[config.mk]
export PLATFORM = ihp-sg13g2
export DESIGN_NAME = uart_tx_arbiter
export DESIGN_NICKNAME = d
export VERILOG_FILES = /design/src/rtl/uart_tx_arbiter.sv
export SDC_FILE = /design/constraint.sdc
export NUM_CORES = 1
export LEC_CHECK = 0
export BUFFER_PORTS_ARGS = -buffer_cell sg13g2_buf_2
export CORE_MARGIN = 20
export CORE_UTILIZATION = 56
export CTS_BUF_LIST = sg13g2_buf_2
export DETAILED_ROUTE_END_ITERATION = 10
export GPL_TIMING_DRIVEN = 1
export PLACE_DENSITY = 0.83
export SYNTH_ARGS = -nofsm -noshare
export SYNTH_HDL_FRONTEND = slang
export SYNTH_SLANG_ARGS = --single-unit
[constraint.sdc]
create_clock -name clk -period 1.57 [get_ports clk]
set_input_delay 0.0785 -clock clk [delete_from_list [all_inputs] [get_ports clk]]
set_output_delay 0.0785 -clock clk [all_outputs]
set_load 0.02 [all_outputs]
[src/rtl/uart_tx_arbiter.sv]
// Round-robin arbiter that lets four byte streams share one UART transmitter.
// Each grant carries up to MAX_BURST bytes and is guarded by a per-byte watchdog.
module uart_tx_arbiter #(
  parameter int clk_freq  = 50_000_000,
  parameter int baud_rate = 9600,
  parameter int MAX_BURST = 16
) (
  input  logic        clk,
  input  logic        rst,
  input  logic [3:0]  req_valid,
  input  logic [31:0] req_data,
  input  logic [3:0]  req_last,
  output logic [3:0]  req_ready,
  output logic [7:0]  tx_data,
  output logic        tx_start,
  input  logic        tx_busy,
  input  logic        tx_done,
  output logic [3:0]  grant,
  output logic        err_timeout,
  output logic [1:0]  state_dbg
);

  localparam int TX_TIMEOUT = 12 * (clk_freq / baud_rate);
  localparam int WD_W       = $clog2(TX_TIMEOUT + 1);

  typedef enum logic [1:0] {
    IDLE  = 2'd0,
    GRANT = 2'd1,
    START = 2'd2,
    WAIT  = 2'd3
  } state_t;

  state_t          r_state;
  logic [1:0]      r_owner;
  logic [1:0]      r_last_owner;
  logic [3:0]      r_grant;
  logic [7:0]      r_tx_data;
  logic            r_tx_start;
  logic            r_err;
  logic            r_last;
  logic [7:0]      r_burst_cnt;
  logic [WD_W-1:0] r_watchdog;

  logic [1:0]      w_pick;
  logic            w_owner_valid;
  logic            w_accept;
  logic            w_wd_expire;
  logic            w_more;

  // Lowest k wins, so the search starts just after the previous owner and
  // the previous owner itself is considered last.
  always_comb begin
    w_pick = r_last_owner;
    for (int k = 4; k >= 1; k--) begin
      if (req_valid[r_last_owner + 2'(k)]) w_pick = r_last_owner + 2'(k);
    end
  end

  // Handshake: a byte moves when req_valid[i] and req_ready[i] are both high
  // at a rising edge; req_ready is only ever offered to the owner in GRANT
  // while the transmitter is not busy, and valid may not depend on ready.
  assign w_owner_valid = req_valid[r_owner];
  assign w_accept      = (r_state == GRANT) && w_owner_valid && !tx_busy;
  assign w_wd_expire   = (r_watchdog == WD_W'(TX_TIMEOUT - 1));
  assign w_more        = !r_last && (r_burst_cnt < 8'(MAX_BURST));

  always_ff @(posedge clk) begin
    if (rst) begin
      r_state      <= IDLE;
      r_owner      <= 2'd0;
      r_last_owner <= 2'd3;
      r_grant      <= 4'b0000;
      r_tx_data    <= 8'h00;
      r_tx_start   <= 1'b0;
      r_err        <= 1'b0;
      r_last       <= 1'b0;
      r_burst_cnt  <= 8'd0;
      r_watchdog   <= '0;
    end else begin
      r_tx_start <= 1'b0;
      r_err      <= 1'b0;
      case (r_state)
        IDLE: begin
          if (|req_valid) begin
            r_owner     <= w_pick;
            r_grant     <= 4'b0001 << w_pick;
            r_burst_cnt <= 8'd0;
            r_state     <= GRANT;
          end
        end
        GRANT: begin
          if (!w_owner_valid) begin
            r_grant      <= 4'b0000;
            r_last_owner <= r_owner;
            r_state      <= IDLE;
          end else if (!tx_busy) begin
            r_tx_data   <= req_data[{r_owner, 3'b000} +: 8];
            r_last      <= req_last[r_owner];
            r_burst_cnt <= r_burst_cnt + 8'd1;
            r_watchdog  <= '0;
            r_tx_start  <= 1'b1;
            r_state     <= START;
          end
        end
        START: begin
          r_watchdog <= r_watchdog + WD_W'(1);
          r_state    <= WAIT;
        end
        WAIT: begin
          // A frame completing on the expiry cycle still counts as delivered.
          if (tx_done) begin
            if (w_more) begin
              r_state <= GRANT;
            end else begin
              r_grant      <= 4'b0000;
              r_last_owner <= r_owner;
              r_state      <= IDLE;
            end
          end else if (w_wd_expire) begin
            r_err        <= 1'b1;
            r_grant      <= 4'b0000;
            r_last_owner <= r_owner;
            r_state      <= IDLE;
          end else begin
            r_watchdog <= r_watchdog + WD_W'(1);
          end
        end
        default: r_state <= IDLE;
      endcase
    end
  end

  assign req_ready   = w_accept ? r_grant : 4'b0000;
  assign tx_data     = r_tx_data;
  assign tx_start    = r_tx_start;
  assign grant       = r_grant;
  assign err_timeout = r_err;
  assign state_dbg   = r_state;

endmodule
[ihp-sg13g2_excerpts/config.mk]
# Excerpt of ihp-sg13g2/config.mk
# The design's config.mk overrides what is set with ?=.
export DONT_USE_CELLS += \
sg13g2_lgcp_1 \
sg13g2_sighold \
sg13g2_slgcp_1 \
sg13g2_dfrbp_2
export IO_PLACER_V ?= Metal2
export IO_PLACER_H ?= Metal3
export MIN_ROUTING_LAYER    ?= Metal2
export MAX_ROUTING_LAYER    ?= Metal5
[ihp-sg13g2_excerpts/tech.lef]
# Excerpt of ihp-sg13g2/lef/sg13g2_tech.lef
LAYER Metal2
  TYPE ROUTING ;
  DIRECTION VERTICAL ;
  PITCH 0.48 ;
  WIDTH 0.20 ;
END Metal2
LAYER Metal3
  TYPE ROUTING ;
  DIRECTION HORIZONTAL ;
  PITCH 0.42 ;
  WIDTH 0.20 ;
END Metal3
LAYER Metal4
  TYPE ROUTING ;
  DIRECTION VERTICAL ;
  PITCH 0.48 ;
  WIDTH 0.20 ;
END Metal4
LAYER Metal5
  TYPE ROUTING ;
  DIRECTION HORIZONTAL ;
  PITCH 0.42 ;
  WIDTH 0.20 ;
END Metal5
# Excerpt of ihp-sg13g2/lef/sg13g2_stdcell.lef
SITE CoreSite
  CLASS CORE ;
  SIZE 0.48 BY 3.78 ;
END CoreSite
[ihp-sg13g2_excerpts/setRC.tcl]
# Excerpt of ihp-sg13g2/setRC.tcl
# kohm/um and pF/um, for estimates until the routed wires are extracted.
set_layer_rc -layer Metal2 -resistance 2.53519E-03 -capacitance 1.69121E-04
set_layer_rc -layer Metal3 -resistance 1.54329E-03 -capacitance 1.82832E-04
set_layer_rc -layer Metal4 -resistance 6.31424E-04 -capacitance 1.66454E-04
set_layer_rc -layer Metal5 -resistance 6.84051E-04 -capacitance 8.57431E-05
set_wire_rc -signal -resistance 2.07259E-03 -capacitance 1.73072E-04
set_wire_rc -clock -resistance 2.48603E-03 -capacitance 1.44812E-04
[ihp-sg13g2_excerpts/cells.lib]
/* Parts of the Liberty data used for synthesis and timing (excerpt, values as in the source).
   Cells: for some kinds of gate, the type with the most instances after synthesis (run 1). Some
   cells of the worst setup path after layout (run 1) are included. Some of that path's arcs have
   their delay table, with only the index points near the path's slews and loads. Of an arc's
   conditions, only those that set its delay on the path are kept. The other tables are samples, cut
   to their first index points. Everything else is left out. */
/* ihp-sg13g2/lib/sg13g2_stdcell_typ_1p20V_25C.lib */
library (sg13g2_stdcell_typ_1p20V_25C) {
  delay_model : table_lookup;
  capacitive_load_unit (1,pf);
  leakage_power_unit : "1pW";
  time_unit : "1ns";
  voltage_unit : "1V";
  nom_temperature : 25;
  nom_voltage : 1.2;
  operating_conditions (sg13g2_stdcell_typ_1p20V_25C) {
    process : 1;
    temperature : 25;
    voltage : 1.2;
  }
  lu_table_template (TIMING_DELAY_7x7ds1) {
    variable_1 : input_net_transition;
    variable_2 : total_output_net_capacitance;
  }
  power_lut_template (passive_POWER_7x1ds1) {
    variable_1 : input_transition_time;
  }
  cell (sg13g2_a21oi_1) {
    area : 9.072;
    cell_leakage_power : 114.477;
    pin (Y) {
      direction : "output";
      function : "!((A1*A2)+B1)";
    }
    pin (A1) {
      direction : "input";
      capacitance : 0.00301392;
      rise_capacitance : 0.00298592;
      fall_capacitance : 0.00304192;
    }
    pin (A2) {
      direction : "input";
      capacitance : 0.00304949;
      rise_capacitance : 0.00309582;
      fall_capacitance : 0.00300316;
    }
    pin (B1) {
      direction : "input";
      capacitance : 0.00287829;
      rise_capacitance : 0.0029488;
      fall_capacitance : 0.00280779;
    }
  }
  cell (sg13g2_a221oi_1) {
    area : 14.5152;
    pin (Y) {
      direction : "output";
      function : "!((A1*A2)+(B1*B2)+C1)";
      timing () {
        related_pin : "A1";
        timing_sense : negative_unate;
        timing_type : combinational;
        when : "(A2 * B1 * !B2 * !C1)";
        cell_rise (TIMING_DELAY_7x7ds1) {
          index_1 ("0.0186, 0.0966");
          index_2 ("0.0234, 0.039, 0.0648");
          values ( \
            "0.30735, 0.444921, 0.671691", \
            "0.3378, 0.475713, 0.703604" \
          );
        }
      }
    }
    pin (A1) {
      direction : "input";
      capacitance : 0.00296655;
      rise_capacitance : 0.00294125;
      fall_capacitance : 0.00299185;
    }
    pin (A2) {
      direction : "input";
      capacitance : 0.00300247;
      rise_capacitance : 0.00305076;
      fall_capacitance : 0.00295419;
    }
    pin (B1) {
      direction : "input";
      capacitance : 0.00292453;
      rise_capacitance : 0.00291621;
      fall_capacitance : 0.00293285;
    }
    pin (B2) {
      direction : "input";
      capacitance : 0.00302059;
      rise_capacitance : 0.00308525;
      fall_capacitance : 0.00295594;
    }
    pin (C1) {
      direction : "input";
      capacitance : 0.0028559;
      rise_capacitance : 0.00293337;
      fall_capacitance : 0.00277843;
    }
  }
  cell (sg13g2_and2_1) {
    area : 9.072;
    cell_leakage_power : 137.61;
    pin (X) {
      direction : "output";
      function : "(A*B)";
    }
    pin (A) {
      direction : "input";
      capacitance : 0.00254256;
      rise_capacitance : 0.00254437;
      fall_capacitance : 0.00254074;
    }
    pin (B) {
      direction : "input";
      capacitance : 0.00253612;
      rise_capacitance : 0.0025895;
      fall_capacitance : 0.00248274;
    }
  }
  cell (sg13g2_buf_1) {
    area : 7.2576;
    pin (X) {
      direction : "output";
      function : "A";
      timing () {
        related_pin : "A";
        timing_sense : positive_unate;
        timing_type : combinational;
        cell_rise (TIMING_DELAY_7x7ds1) {
          index_1 ("0.3294, 0.6408");
          index_2 ("0.001, 0.0234");
          values ( \
            "0.132908, 0.202704", \
            "0.172056, 0.249008" \
          );
        }
      }
    }
    pin (A) {
      direction : "input";
      capacitance : 0.00226339;
      rise_capacitance : 0.00229273;
      fall_capacitance : 0.00223405;
    }
  }
  cell (sg13g2_dfrbpq_1) {
    area : 48.9888;
    cell_leakage_power : 510.516;
    pin (Q) {
      direction : "output";
      function : "IQ";
    }
    pin (CLK) {
      direction : "input";
      capacitance : 0.00276968;
      rise_capacitance : 0.00296935;
      fall_capacitance : 0.00253673;
      internal_power () {
        rise_power (passive_POWER_7x1ds1) {
          index_1 ("0.0186, 0.0966");
          values ( \
            "0.0110468, 0.0106605" \
          );
        }
      }
    }
    pin (D) {
      direction : "input";
      capacitance : 0.00141962;
      rise_capacitance : 0.00140953;
      fall_capacitance : 0.00142972;
    }
    pin (RESET_B) {
      direction : "input";
      capacitance : 0.00508666;
      rise_capacitance : 0.00509659;
      fall_capacitance : 0.00507838;
    }
    ff (IQ,IQN) {
      clear : "RESET_B'";
      clocked_on : "CLK";
      next_state : "D";
    }
  }
  cell (sg13g2_mux2_1) {
    area : 18.144;
    pin (X) {
      direction : "output";
      function : "(!S*A0)+(S*A1)";
      timing () {
        related_pin : "S";
        timing_sense : negative_unate;
        timing_type : combinational;
        when : "(A0 * !A1)";
        cell_rise (TIMING_DELAY_7x7ds1) {
          index_1 ("0.0186, 0.0966");
          index_2 ("0.001, 0.0234");
          values ( \
            "0.115562, 0.184804", \
            "0.148863, 0.218209" \
          );
        }
      }
    }
    pin (A0) {
      direction : "input";
      capacitance : 0.00278055;
      rise_capacitance : 0.00282301;
      fall_capacitance : 0.00273808;
    }
    pin (A1) {
      direction : "input";
      capacitance : 0.00288461;
      rise_capacitance : 0.0029269;
      fall_capacitance : 0.00284232;
    }
    pin (S) {
      direction : "input";
      capacitance : 0.00505031;
      rise_capacitance : 0.00509659;
      fall_capacitance : 0.00500403;
    }
  }
  cell (sg13g2_nand2_1) {
    area : 7.2576;
    cell_leakage_power : 81.2456;
    pin (Y) {
      direction : "output";
      function : "!(A*B)";
    }
    pin (A) {
      direction : "input";
      capacitance : 0.00288593;
      rise_capacitance : 0.00292764;
      fall_capacitance : 0.00284422;
    }
    pin (B) {
      direction : "input";
      capacitance : 0.00297812;
      rise_capacitance : 0.00309603;
      fall_capacitance : 0.0028602;
    }
  }
  cell (sg13g2_nand3_1) {
    area : 9.072;
    pin (Y) {
      direction : "output";
      function : "!(A*B*C)";
      timing () {
        related_pin : "C";
        timing_sense : negative_unate;
        timing_type : combinational;
        cell_fall (TIMING_DELAY_7x7ds1) {
          index_1 ("0.0186, 0.0966");
          index_2 ("0.001, 0.0234");
          values ( \
            "0.0571511, 0.192513", \
            "0.0828929, 0.223763" \
          );
        }
      }
    }
    pin (A) {
      direction : "input";
      capacitance : 0.00287977;
      rise_capacitance : 0.00291574;
      fall_capacitance : 0.0028438;
    }
    pin (B) {
      direction : "input";
      capacitance : 0.00300949;
      rise_capacitance : 0.00311491;
      fall_capacitance : 0.00290407;
    }
    pin (C) {
      direction : "input";
      capacitance : 0.00297917;
      rise_capacitance : 0.00310025;
      fall_capacitance : 0.00285809;
    }
  }
  cell (sg13g2_nor2_1) {
    area : 7.2576;
    cell_leakage_power : 82.9235;
    pin (Y) {
      direction : "output";
      function : "!(A+B)";
    }
    pin (A) {
      direction : "input";
      capacitance : 0.00304068;
      rise_capacitance : 0.00301218;
      fall_capacitance : 0.00306918;
    }
    pin (B) {
      direction : "input";
      capacitance : 0.00291906;
      rise_capacitance : 0.00299277;
      fall_capacitance : 0.00284534;
    }
  }
}
# After elaboration in Yosys (flattened, before gate mapping)
# Index checks and enable logic that the tools add are counted.
[word_totals]
out_inout_bits = 20
romBits = 0
elab_cells = 102
regBits = 45
ramBits = 0
latchBits = 0
n_memories = 0
inputBits = 44
[op_classes]
reduce_logical = 20
eq_ne = 13
order_cmp = 5
mux = 43
n_shift = 2
addsub = 5
div = 0
n_bitwise = 4
n_mul = 0
[ops]
columns = ["op", "count"]
rows = [
  ["16-bit two-way mux", 4],
  ["16-bit one-hot mux with 3 select lines", 1],
  ["32-bit by 6-bit indexed part select with 8-bit output", 1],
  ["2-bit two-way mux", 12],
  ["4-bit two-way mux", 6],
  ["8-bit two-way mux", 3],
  ["16-bit by 1-bit adder with 16-bit output, second input constant", 1],
  ["16-bit == test, second input constant", 1],
  ["8-bit one-hot mux with 2 select lines", 1],
  ["2-bit by 3-bit < comparator with 1-bit output, second input constant", 4],
  ["2-bit != test, second input constant", 6],
  ["4-bit one-hot mux with 3 select lines", 1],
  ["1-bit binary-select mux with 2-bit select", 5],
  ["5-bit AND reduction", 2],
  ["3-bit != test, second input constant", 3],
  ["8-bit by 1-bit adder with 8-bit output, second input constant", 1],
  ["8-bit by 5-bit < comparator with 1-bit output, second input constant", 1],
  ["1-bit two-way mux", 8],
  ["2-bit one-hot mux with 4 select lines", 1],
  ["4-bit AND reduction", 2],
  ["3-bit AND reduction", 2],
  ["3-bit nonzero test", 2],
  ["3-bit OR reduction", 2],
  ["2-bit adder, second input constant", 2],
  ["other kinds (12)", 20],
]

# Depth between registers and ports, before layout
# Gate-level depths: netlist (run 1).
[depth]
word_depth = 9
depth_mapped = 8
mapped_depth_nobuf = 6

# Worst setup path after synthesis (run 1)
# Ideal clock, no wire load.
[synth_timing]
path_kind = "reg-to-reg"
from = "register r_owner[0]"
to = "register r_watchdog[9]"
stages_incl_launch_ff = 9
path_slack_ns = 0.370
arrival_time_ns = 1.074
period_less_slack_ns = 1.200
setup_time_ns = 0.126
required_ns = 1.444
n_path_buf = 2
cell_sequence = "dfrbpq_1 buf_8 nor2b_2 a22oi_1 nand2b_1 a221oi_1 buf_2 a21o_1 a21oi_1"
[synth_via]
elab_chain_cells = 4
[synth_rtl]
columns = ["item", "line", "source"]
rows = [
  ["from (decl)", "34", "logic [1:0] r_owner;"],
  ["from (signal assigned)", "85", "r_owner <= w_pick;"],
  ["1-bit binary-select mux with 2-bit select", "62", "assign w_owner_valid = req_valid[r_owner];"],
  ["1-bit two-way mux (not written as such)", "62", ""],
  ["2-bit != test (no source line)", "--", ""],
  ["5-bit AND reduction (no source line)", "--", ""],
  ["to (signal assigned)", "106", "r_watchdog <= r_watchdog + WD_W'(1);"],
  ["to (signal assigned)", "125", "r_watchdog <= r_watchdog + WD_W'(1);"],
  ["to (decl)", "42", "logic [WD_W-1:0] r_watchdog;"],
]
# No other way between the ends. The select of a mux whose other input is x is not followed.
# A chain may end at the register's enable or synchronous reset.

# Worst setup path in the final report (run 1)
[layout_timing]
from = "register r_owner[1]"
to = "register r_watchdog[7]"
# The elaborated chain is that of the path after synthesis.

# Use of the excerpt's cells after synthesis (run 1)
[synth_cell_usage]
columns = ["cell", "count", "area_um2"]
rows = [
  ["dfrbpq_1", 45, 2204.5],
  ["nand2_1", 41, 297.6],
  ["a21oi_1", 33, 299.4],
  ["nor2_1", 24, 174.2],
  ["and2_1", 14, 127.0],
  ["nand3_1", 13, 117.9],
  ["mux2_1", 8, 145.2],
  ["buf_1", 8, 58.1],
  ["a221oi_1", 2, 29.0],
  ["types not in the excerpt (23)", 98, 1282.7],
  ["total", 286, 4735.5],
]

# Worst setup path after layout (run 1), arc by arc
# With extracted wires. A load is pins plus wire; the timer also models wire resistance, so a delay can differ from the table's value at that load.
[layout_launch]
path_kind = "reg-to-reg"
launch_clk_at_ns = 0.2534
[layout_arcs]
columns = ["cell", "arc", "edges", "input_wire_delay_ns", "input_slew_ns", "fanout", "load_cap_pF", "arc_delay_ns", "t_out_ns"]
rows = [
  ["dfrbpq_1", "CLK->Q", "rise->fall", 0.0000, 0.0657, 4, 0.0247, 0.2346, 0.4879],
  ["mux2_1", "S->X", "fall->rise", 0.0002, 0.0814, 3, 0.0131, 0.1799, 0.6680],
  ["a22oi_1", "A1->Y", "rise->fall", 0.0001, 0.0685, 3, 0.0098, 0.1047, 0.7728],
  ["nand2b_1", "A_N->Y", "fall->fall", 0.0001, 0.0886, 2, 0.0095, 0.1280, 0.9009],
  ["a221oi_1", "A1->Y", "fall->rise", 0.0001, 0.0718, 4, 0.0238, 0.3314, 1.2324],
  ["buf_1", "A->X", "rise->rise", 0.0003, 0.3501, 2, 0.0110, 0.1669, 1.3997],
  ["nand3_1", "C->Y", "rise->fall", 0.0001, 0.0614, 1, 0.0086, 0.1182, 1.5180],
  ["a21oi_1", "A2->Y", "fall->rise", 0.0001, 0.0958, 1, 0.0022, 0.0901, 1.6082],
]
[layout_capture]
arrival_time_ns = 1.6082
required_ns = 1.7086
path_slack_ns = 0.1004

==> flow_metrics.py, run 1 <==
metrics = {
    "clock_tree": {
        "clock_latency_ps": 260,
        "cts_tree": "built",
        "cts_inserted_buffers": 9,
        "htreeDepth": 3,
        "clkTransAtPathRegs_ps": 70,
        "clk_path_buf_depth": 2,
        "cts-root-buf": "buf_2",
        "cts.sinks": 45,
        "postCtsSetupBuffers": 0,
    },
    "critical_path": {
        "rr_endpoint": "r_watchdog[7]",
        "start_kind": "register",
        "r2r-start": "r_owner[1]",
        "end_kind": "register",
        "worstSetupPathType": "reg2reg",
        "cp.required_ps": 1710,
        "path_max_fanout": 4,
        "r2r_cells": 7,
        "worstPathArrival_ps": 1610,
        "cp-startpoint": "r_owner[1]",
        "cp-endpoint": "r_watchdog[7]",
        "reg2reg_slack_ps": 100,
    },
    "place": {
        "hpwl_um": 7417,
        "placed_cells_incl_taps": 400,
        "place_ws_ps": 141.8,
        "io_buffers": 63,
        "place.gp.congestion": 0.5849,
        "placed_cell_area_um2": 5681,
    },
    "sta": {
        "max_slew_margin_pct": 84.16,
        "final.setup_skew_ps": 7.881,
        "fin_ws_ps": 100.4,
        "fin_crit_sh_pct": 93.61,
        "fanout_violations": 0,
        "setup_viol": 0,
        "setup-tns-final_ps": 0,
        "fmax_ghz": 0.6805,
        "final_hold_viol_count": 0,
        "rsz0062_at_grt": "no",
        "post-route-min-period_ps": 1470,
        "drv_slew": 0,
        "tightest_slew_ps": 397.0,
        "hold_ws_ps": 47.24,
    },
    "drt": {
        "drt_iter0_drc": 110,
        "totalWireLength_um": 9074,
        "antenna_left": 0,
        "vias": 2293,
        "via_per_inst": 5.552,
        "drc": 0,
        "wl_metal3_um": 4125,
        "drt-metal2-wl_um": 4812,
        "wl_metal4_um": 136,
        "avgRoutedWirePerCell_um": 21.97,
        "dr.max_layer_used": "Metal4",
        "dr.pass1.iters": 4,
    },
    "power": {
        "vdd_drop_max_mv": 3.483,
        "p_int_mw": 1.887,
        "switchingPower_mw": 0.4589,
        "power_density_nw_per_um2": 403.4,
        "p_leak_nw": 165.8,
        "switching_share_pct": 19.56,
        "pwr-share-comb_pct": 15.5,
        "seqPwrFrac_pct": 69.0,
        "pwr-share-clk_pct": 15.5,
    },
    "floorplan": {
        "design.die.area_um2": 17410,
        "start_util_pct": 59.41,
        "core.rowCount": 23,
        "die_width_um": 132.0,
        "chipHeight_um": 132.0,
        "coreArea_um2": 7971,
        "design.portCount": 64,
        "tap_cells": 0,
    },
    "synth": {
        "synth_commonest_cells": "45 x dfrbpq_1, 41 x nand2_1, 33 x a21oi_1",
        "yosysTopAreaCell": "dfrbpq_1",
        "ys_dominant_reg_cell": "dfrbpq_1",
        "yosysSeqAreaShare_pct": 46.55,
        "synthTopCellsByArea": "dfrbpq_1 47%, mux4_1 7.2%, a21oi_1 6.3%",
        "synth.most_common_cell": "dfrbpq_1",
        "yosysWarningCount": 1,
        "synth_seq_cells": 45,
        "syn_area_um2": 4736,
        "synth_area_per_cell_um2": 16.56,
        "yosysUniqueCellTypes": 32,
        "synth_top_area_share_pct": 46.55,
        "synth_cells": 286,
    },
    "final_layout": {
        "drive_gt1_share_pct": 19.37,
        "final_cells": 413,
        "antenna_cells": 0,
        "nNetsFinal": 456,
        "final_area_um2": 5817,
        "area_delta_synth_final_pct": 22.84,
    },
    "global_routing": {
        "grt_pass1_wl_um": 14240,
        "grt_max_degree": 9,
        "grt.total_usage_pct": 7.198,
        "grt_pass1_vias": 2284,
        "grt_overflow": 0,
        "antenna_found_initial": 0,
    },
    "worst_hold_path": {
        "min_path_type": "in2reg",
    },
    "flow_run": {
        "cap_viol_max_count": 0,
    },
    "run_status": {
        "status": "finished, final reports clean",
    },
}
critical path, cell delays in order (launching register included):
cell and delay, ps:
dfrbpq_1 230, mux2_1 180, a22oi_1 100, nand2b_1 130, a221oi_1 330, buf_1 170
nand3_1 120, a21oi_1 90
logic make-up after synthesis:
kind of cell,Yosys count,synth area share (%)
compound gates,55,11.76
xor+xnor,9,2.759
buf+inv,26,3.908
flops,45,46.55
mux,17,10.31
other cells,1,0.1533
simple gates,133,24.56
per-layer routing:
metal   track usage [%]  vias up
Metal4                0        0
Metal1                -     1245
Metal2            18.22     1017
Metal3            11.41       31
Metal5                0        -
what timing repair did:
action / 4_1_cts / 5_1_grt
hold endpoints to repair: 1 / 0
hold buffers: 1 / 0
endpoints found under the setup margin: 0 / 7
gates resized for setup: 0 / 2
stage by stage:
stage,util [%],power (mW)
global route,72.98,2.421
detailed placement,71.27,2.007
CTS,72.71,2.351
global placement,71.27,1.998
floorplan,-,1.894
finish,72.98,2.347
power by group through the flow:
stage	Sequential [mW]	Combinational, mW	Clock (mW)
after floorplan	1.66	0.236	0
after global placement	1.65	0.351	0
after detailed placement	1.65	0.357	0
after CTS	1.62	0.361	0.372
after global routing	1.62	0.396	0.407
final	1.62	0.363	0.365
how the worst min path moves through the flow:
stage                 start              to  cells after the start
finish                  rst  r_watchdog[15]                      3
detailed placement  tx_done     err_timeout                      2
CTS                     rst  r_watchdog[15]                      3
floorplan           tx_done     err_timeout                      1
global route            rst  r_watchdog[15]                      3
global placement    tx_done     err_timeout                      2
final cells by class:
| cell class | instances | area (µm²) |
|---|---|---|
| repair buffers | 83 | 751.2 |
| multi-input cells | 214 | 2361 |
| flip-flops and latches | 45 | 2205 |
| clock inverters | 3 | 16.33 |
| fillers | 372 | 2154 |
| clock buffers | 9 | 81.65 |
| tie cells | 45 | 326.6 |
| inverters | 14 | 76.20 |
cells in the final DEF (no fill, tap or decap):
master / n
nor2_1: 24
and2_1: 14
nand2_1: 41
inv_1: 17
a21o_2: 1
nor2b_1: 5
buf_4: 1
buf_8: 1
or4_1: 5
dlygate4sd3_1: 1
or2_1: 1
dfrbpq_1: 45
nor4_1: 4
nor4_2: 2
nor2b_2: 1
and3_1: 1
and4_1: 3
a22oi_1: 3
and3_2: 1
buf_2: 73
xor2_1: 3
or3_1: 1
mux4_1: 9
a21oi_1: 33
nand4_1: 3
o21ai_1: 6
buf_1: 16
xnor2_1: 6
a221oi_1: 2
a21o_1: 10
nor3_1: 3
nand3_1: 13
nand2b_1: 11
tiehi: 45
mux2_1: 8
sequential cells by signal, indices dropped and copies added (netlist names):
| register | count |
|---|---|
| err_timeout | 1 |
| r_watchdog | 16 |
| tx_data | 8 |
| tx_start | 1 |
| grant | 4 |
| r_burst_cnt | 8 |
| state_dbg | 2 |
| r_last_owner | 2 |
| r_owner | 2 |
| r_last | 1 |
(Power assumes the default switching activity.)
==> inputs of run 2 (changes only) <==
--- a/config.mk
+++ b/config.mk
@@ -5,13 +5,14 @@
 export SDC_FILE = /design/constraint.sdc
 export NUM_CORES = 1
 export LEC_CHECK = 0
+export ABC_AREA = 1
 export BUFFER_PORTS_ARGS = -buffer_cell sg13g2_buf_2
 export CORE_MARGIN = 20
 export CORE_UTILIZATION = 56
 export CTS_BUF_LIST = sg13g2_buf_2
 export DETAILED_ROUTE_END_ITERATION = 10
 export GPL_TIMING_DRIVEN = 1
-export PLACE_DENSITY = 0.83
+export PLACE_DENSITY = 0.82
 export SYNTH_ARGS = -nofsm -noshare
 export SYNTH_HDL_FRONTEND = slang
 export SYNTH_SLANG_ARGS = --single-unit
==> run 2 against run 1 <==
Net effect: cell count rose by 22%; synthesized area rose by 5.7%; design area rose by 4.6%; core utilization fell by 1.7 points; register-to-register slack improved by 40 ps; critical path depth rose by 5; sequential share of layout area fell by 1.6 points; worst hold slack improved by 40 ps; combinational power rose by 60%; global-route usage rose by 1.0 points; die area rose by 4.0%; clock skew rose by 6.5 ps.
==> flow_metrics.py, run 2 <==
metrics = {
    "run_status": {
        "status": "finished, final reports clean",
    },
    "synth": {
        "synth_commonest_cells": "51 x a21oi_1, 50 x nand2_1, 45 x dfrbpq_1",
        "synth_top_area_share_pct": 44.04,
        "synth.most_common_cell": "a21oi_1",
        "yosysUniqueCellTypes": 29,
        "synth_cells": 372,
        "yosysTopAreaCell": "dfrbpq_1",
        "synthTopCellsByArea": "dfrbpq_1 44%, a21oi_1 9.2%, nand2_1 7.2%",
        "syn_area_um2": 5006,
        "synth_area_per_cell_um2": 13.46,
        "synth_seq_cells": 45,
        "yosysSeqAreaShare_pct": 44.04,
        "yosysWarningCount": 1,
        "ys_dominant_reg_cell": "dfrbpq_1",
    },
    "clock_tree": {
        "cts-root-buf": "buf_2",
        "cts_tree": "built",
        "clk_path_buf_depth": 2,
        "clkTransAtPathRegs_ps": 80,
        "clock_latency_ps": 270,
        "cts.sinks": 45,
        "htreeDepth": 3,
        "cts_inserted_buffers": 9,
    },
    "critical_path": {
        "r2r_cells": 12,
        "critPathSlowestCell": "dfrbpq_1",
        "critical-path-top-delay-family": "simple AND/OR/NAND/NOR gates",
        "r2r-start": "r_owner[0]",
        "max_stage_delay_ps": 220,
        "rr_endpoint": "r_watchdog[4]",
        "start_kind": "register",
        "path_depth": 12,
        "crit_chain": "inv_1, nand2_1, nand3_1, nand2_1, nand2_1, nand2_1, nor2_1, buf_1, buf_1, and3_1, nor2_1, nor3_1",
        "cp.buffers_inverters": 3,
        "cp_common_cell": "nand2_1",
        "worstSetupPathType": "reg2reg",
        "end_kind": "register",
        "reg2reg_slack_ps": 140,
        "cp.required_ps": 1700,
        "worstPathArrival_ps": 1560,
        "path_max_fanout": 7,
    },
    "drt": {
        "dr.pass1.iters": 4,
        "via_per_inst": 5.454,
        "drc": 0,
        "vias": 2738,
        "drt_iter0_drc": 165,
        "antenna_left": 0,
        "avgRoutedWirePerCell_um": 20.60,
        "totalWireLength_um": 10340,
    },
    "power": {
        "switchingPower_mw": 0.6413,
        "p_leak_nw": 174.8,
        "vdd_drop_max_mv": 5.141,
        "power_density_nw_per_um2": 430.1,
        "pwr-share-comb_pct": 22.1,
        "pwr-share-clk_pct": 14.0,
        "p_int_mw": 1.975,
        "switching_share_pct": 24.51,
        "seqPwrFrac_pct": 63.9,
    },
    "sta": {
        "tightest_slew_ps": 217.0,
        "fin_ws_ps": 136.4,
        "drv_slew": 0,
        "fmax_ghz": 0.6976,
        "rsz0062_at_grt": "no",
        "hold_ws_ps": 87.53,
        "fanout_violations": 0,
        "final.setup_skew_ps": 14.35,
        "fin_crit_sh_pct": 91.31,
        "post-route-min-period_ps": 1434,
        "final_hold_viol_count": 0,
        "setup-tns-final_ps": 0,
        "max_slew_margin_pct": 91.35,
        "setup_viol": 0,
    },
    "final_layout": {
        "layout_common_cells": "73 x buf_2, 51 x a21oi_1, 50 x nand2_1",
        "top_register": "r_watchdog",
        "drive_gt1_share_pct": 17.13,
        "multiInputGateArea_um2": 2424,
        "final_common_cell": "buf_2",
        "largest_reg_flops": 16,
        "ff_latch_area_um2": 2206,
        "nFillCells": 445,
        "nNetsFinal": 545,
        "area_delta_synth_final_pct": 21.53,
        "fin_util_pct": 71.28,
        "antenna_cells": 0,
    },
    "place": {
        "hpwl_um": 8348,
        "io_buffers": 63,
        "place.gp.congestion": 0.5390,
        "place_ws_ps": 114.1,
    },
    "worst_hold_path": {
        "min_from": "req_data[28]",
        "worstHoldPathCells": 5,
        "min_delay_worst_endpoint": "tx_data[4]",
        "min_path_type": "in2reg",
    },
    "global_routing": {
        "grt.total_usage_pct": 8.213,
        "antenna_found_initial": 0,
        "grt_max_degree": 9,
        "grt_pass1_vias": 2725,
        "grt_overflow": 0,
        "grt_pass1_wl_um": 16620,
    },
    "floorplan": {
        "design.portCount": 64,
        "start_util_pct": 58.65,
        "coreArea_um2": 8535,
        "tap_cells": 0,
        "core.rowCount": 24,
        "chipHeight_um": 134.5,
        "die_width_um": 134.5,
        "design.die.area_um2": 18100,
    },
    "flow_run": {
        "cap_viol_max_count": 0,
    },
}
## run 2: how the worst max path moves through the flow
stage	start	end	slack (ps)
2_1_floorplan	state_dbg[0]	req_ready[0]	380
3_3_place_gp	state_dbg[0]	tx_data[7]	220
3_5_place_dp	state_dbg[0]	r_last	110
4_1_cts	state_dbg[0]	req_ready[2]	60
5_1_grt	state_dbg[0]	req_ready[0]	20
6_report	r_owner[0]	r_watchdog[4]	140
## run 2: worst reg2reg max path, stage delays in order (launching register included)
cell	delay [ps]
dfrbpq_1	220
inv_1	70
nand2_1	60
nand3_1	70
nand2_1	70
nand2_1	70
nand2_1	60
nor2_1	90
buf_1	130
buf_1	170
and3_1	160
nor2_1	40
nor3_1	70
## run 2: cell type report
type / instances / share of cell area (%)
Timing Repair Buffer: 87 / 12.59
Inverter: 47 / 4.324
Tie cell: 45 / 5.368
Clock inverter: 3 / 0.2684
Multi-Input combinational cell: 266 / 39.84
Clock buffer: 9 / 1.342
Sequential cell: 45 / 36.27
## run 2: power by group through the flow
stage | clock network [mW] | registers, mW | logic, mW
2_1_floorplan | 0 | 1.71 | 0.378
3_3_place_gp | 0 | 1.70 | 0.552
3_5_place_dp | 0 | 1.70 | 0.567
4_1_cts | 0.383 | 1.67 | 0.574
5_1_grt | 0.433 | 1.67 | 0.643
6_report | 0.366 | 1.67 | 0.579
## run 2: per-layer routing
layer / GRT usage, % / vias to the layer above / wire (µm)
Metal1: - / 1480 / -
Metal2: 22.68 / 1216 / 5989
Metal3: 11.60 / 42 / 4072
Metal4: 0 / 0 / 279
Metal5: 0 / - / 0
## run 2: kinds of logic after synthesis
family	Yosys count	share of synthesized area (%)
simple gates	167	28.23
compound gates	87	15.98
buf+inv	60	7.466
flops	45	44.04
mux	9	3.262
xor+xnor	3	0.8699
other cells	1	0.1450
## run 2: stage by stage
stage	instance area [µm²]	power [mW]	cells
5_1_grt	6084	2.746	502
6_report	6084	2.617	502
2_1_floorplan	5325	2.091	416
3_3_place_gp	5940	2.250	487
3_5_place_dp	5940	2.269	487
4_1_cts	6075	2.625	501
## run 2: timing repair
action,4_1_cts,5_1_grt
resized for setup,1,1
endpoints found under the setup margin,4,8
pin swaps,0,1
hold buffers,2,0
setup buffers,0,1
endpoints found under the hold margin,3,0
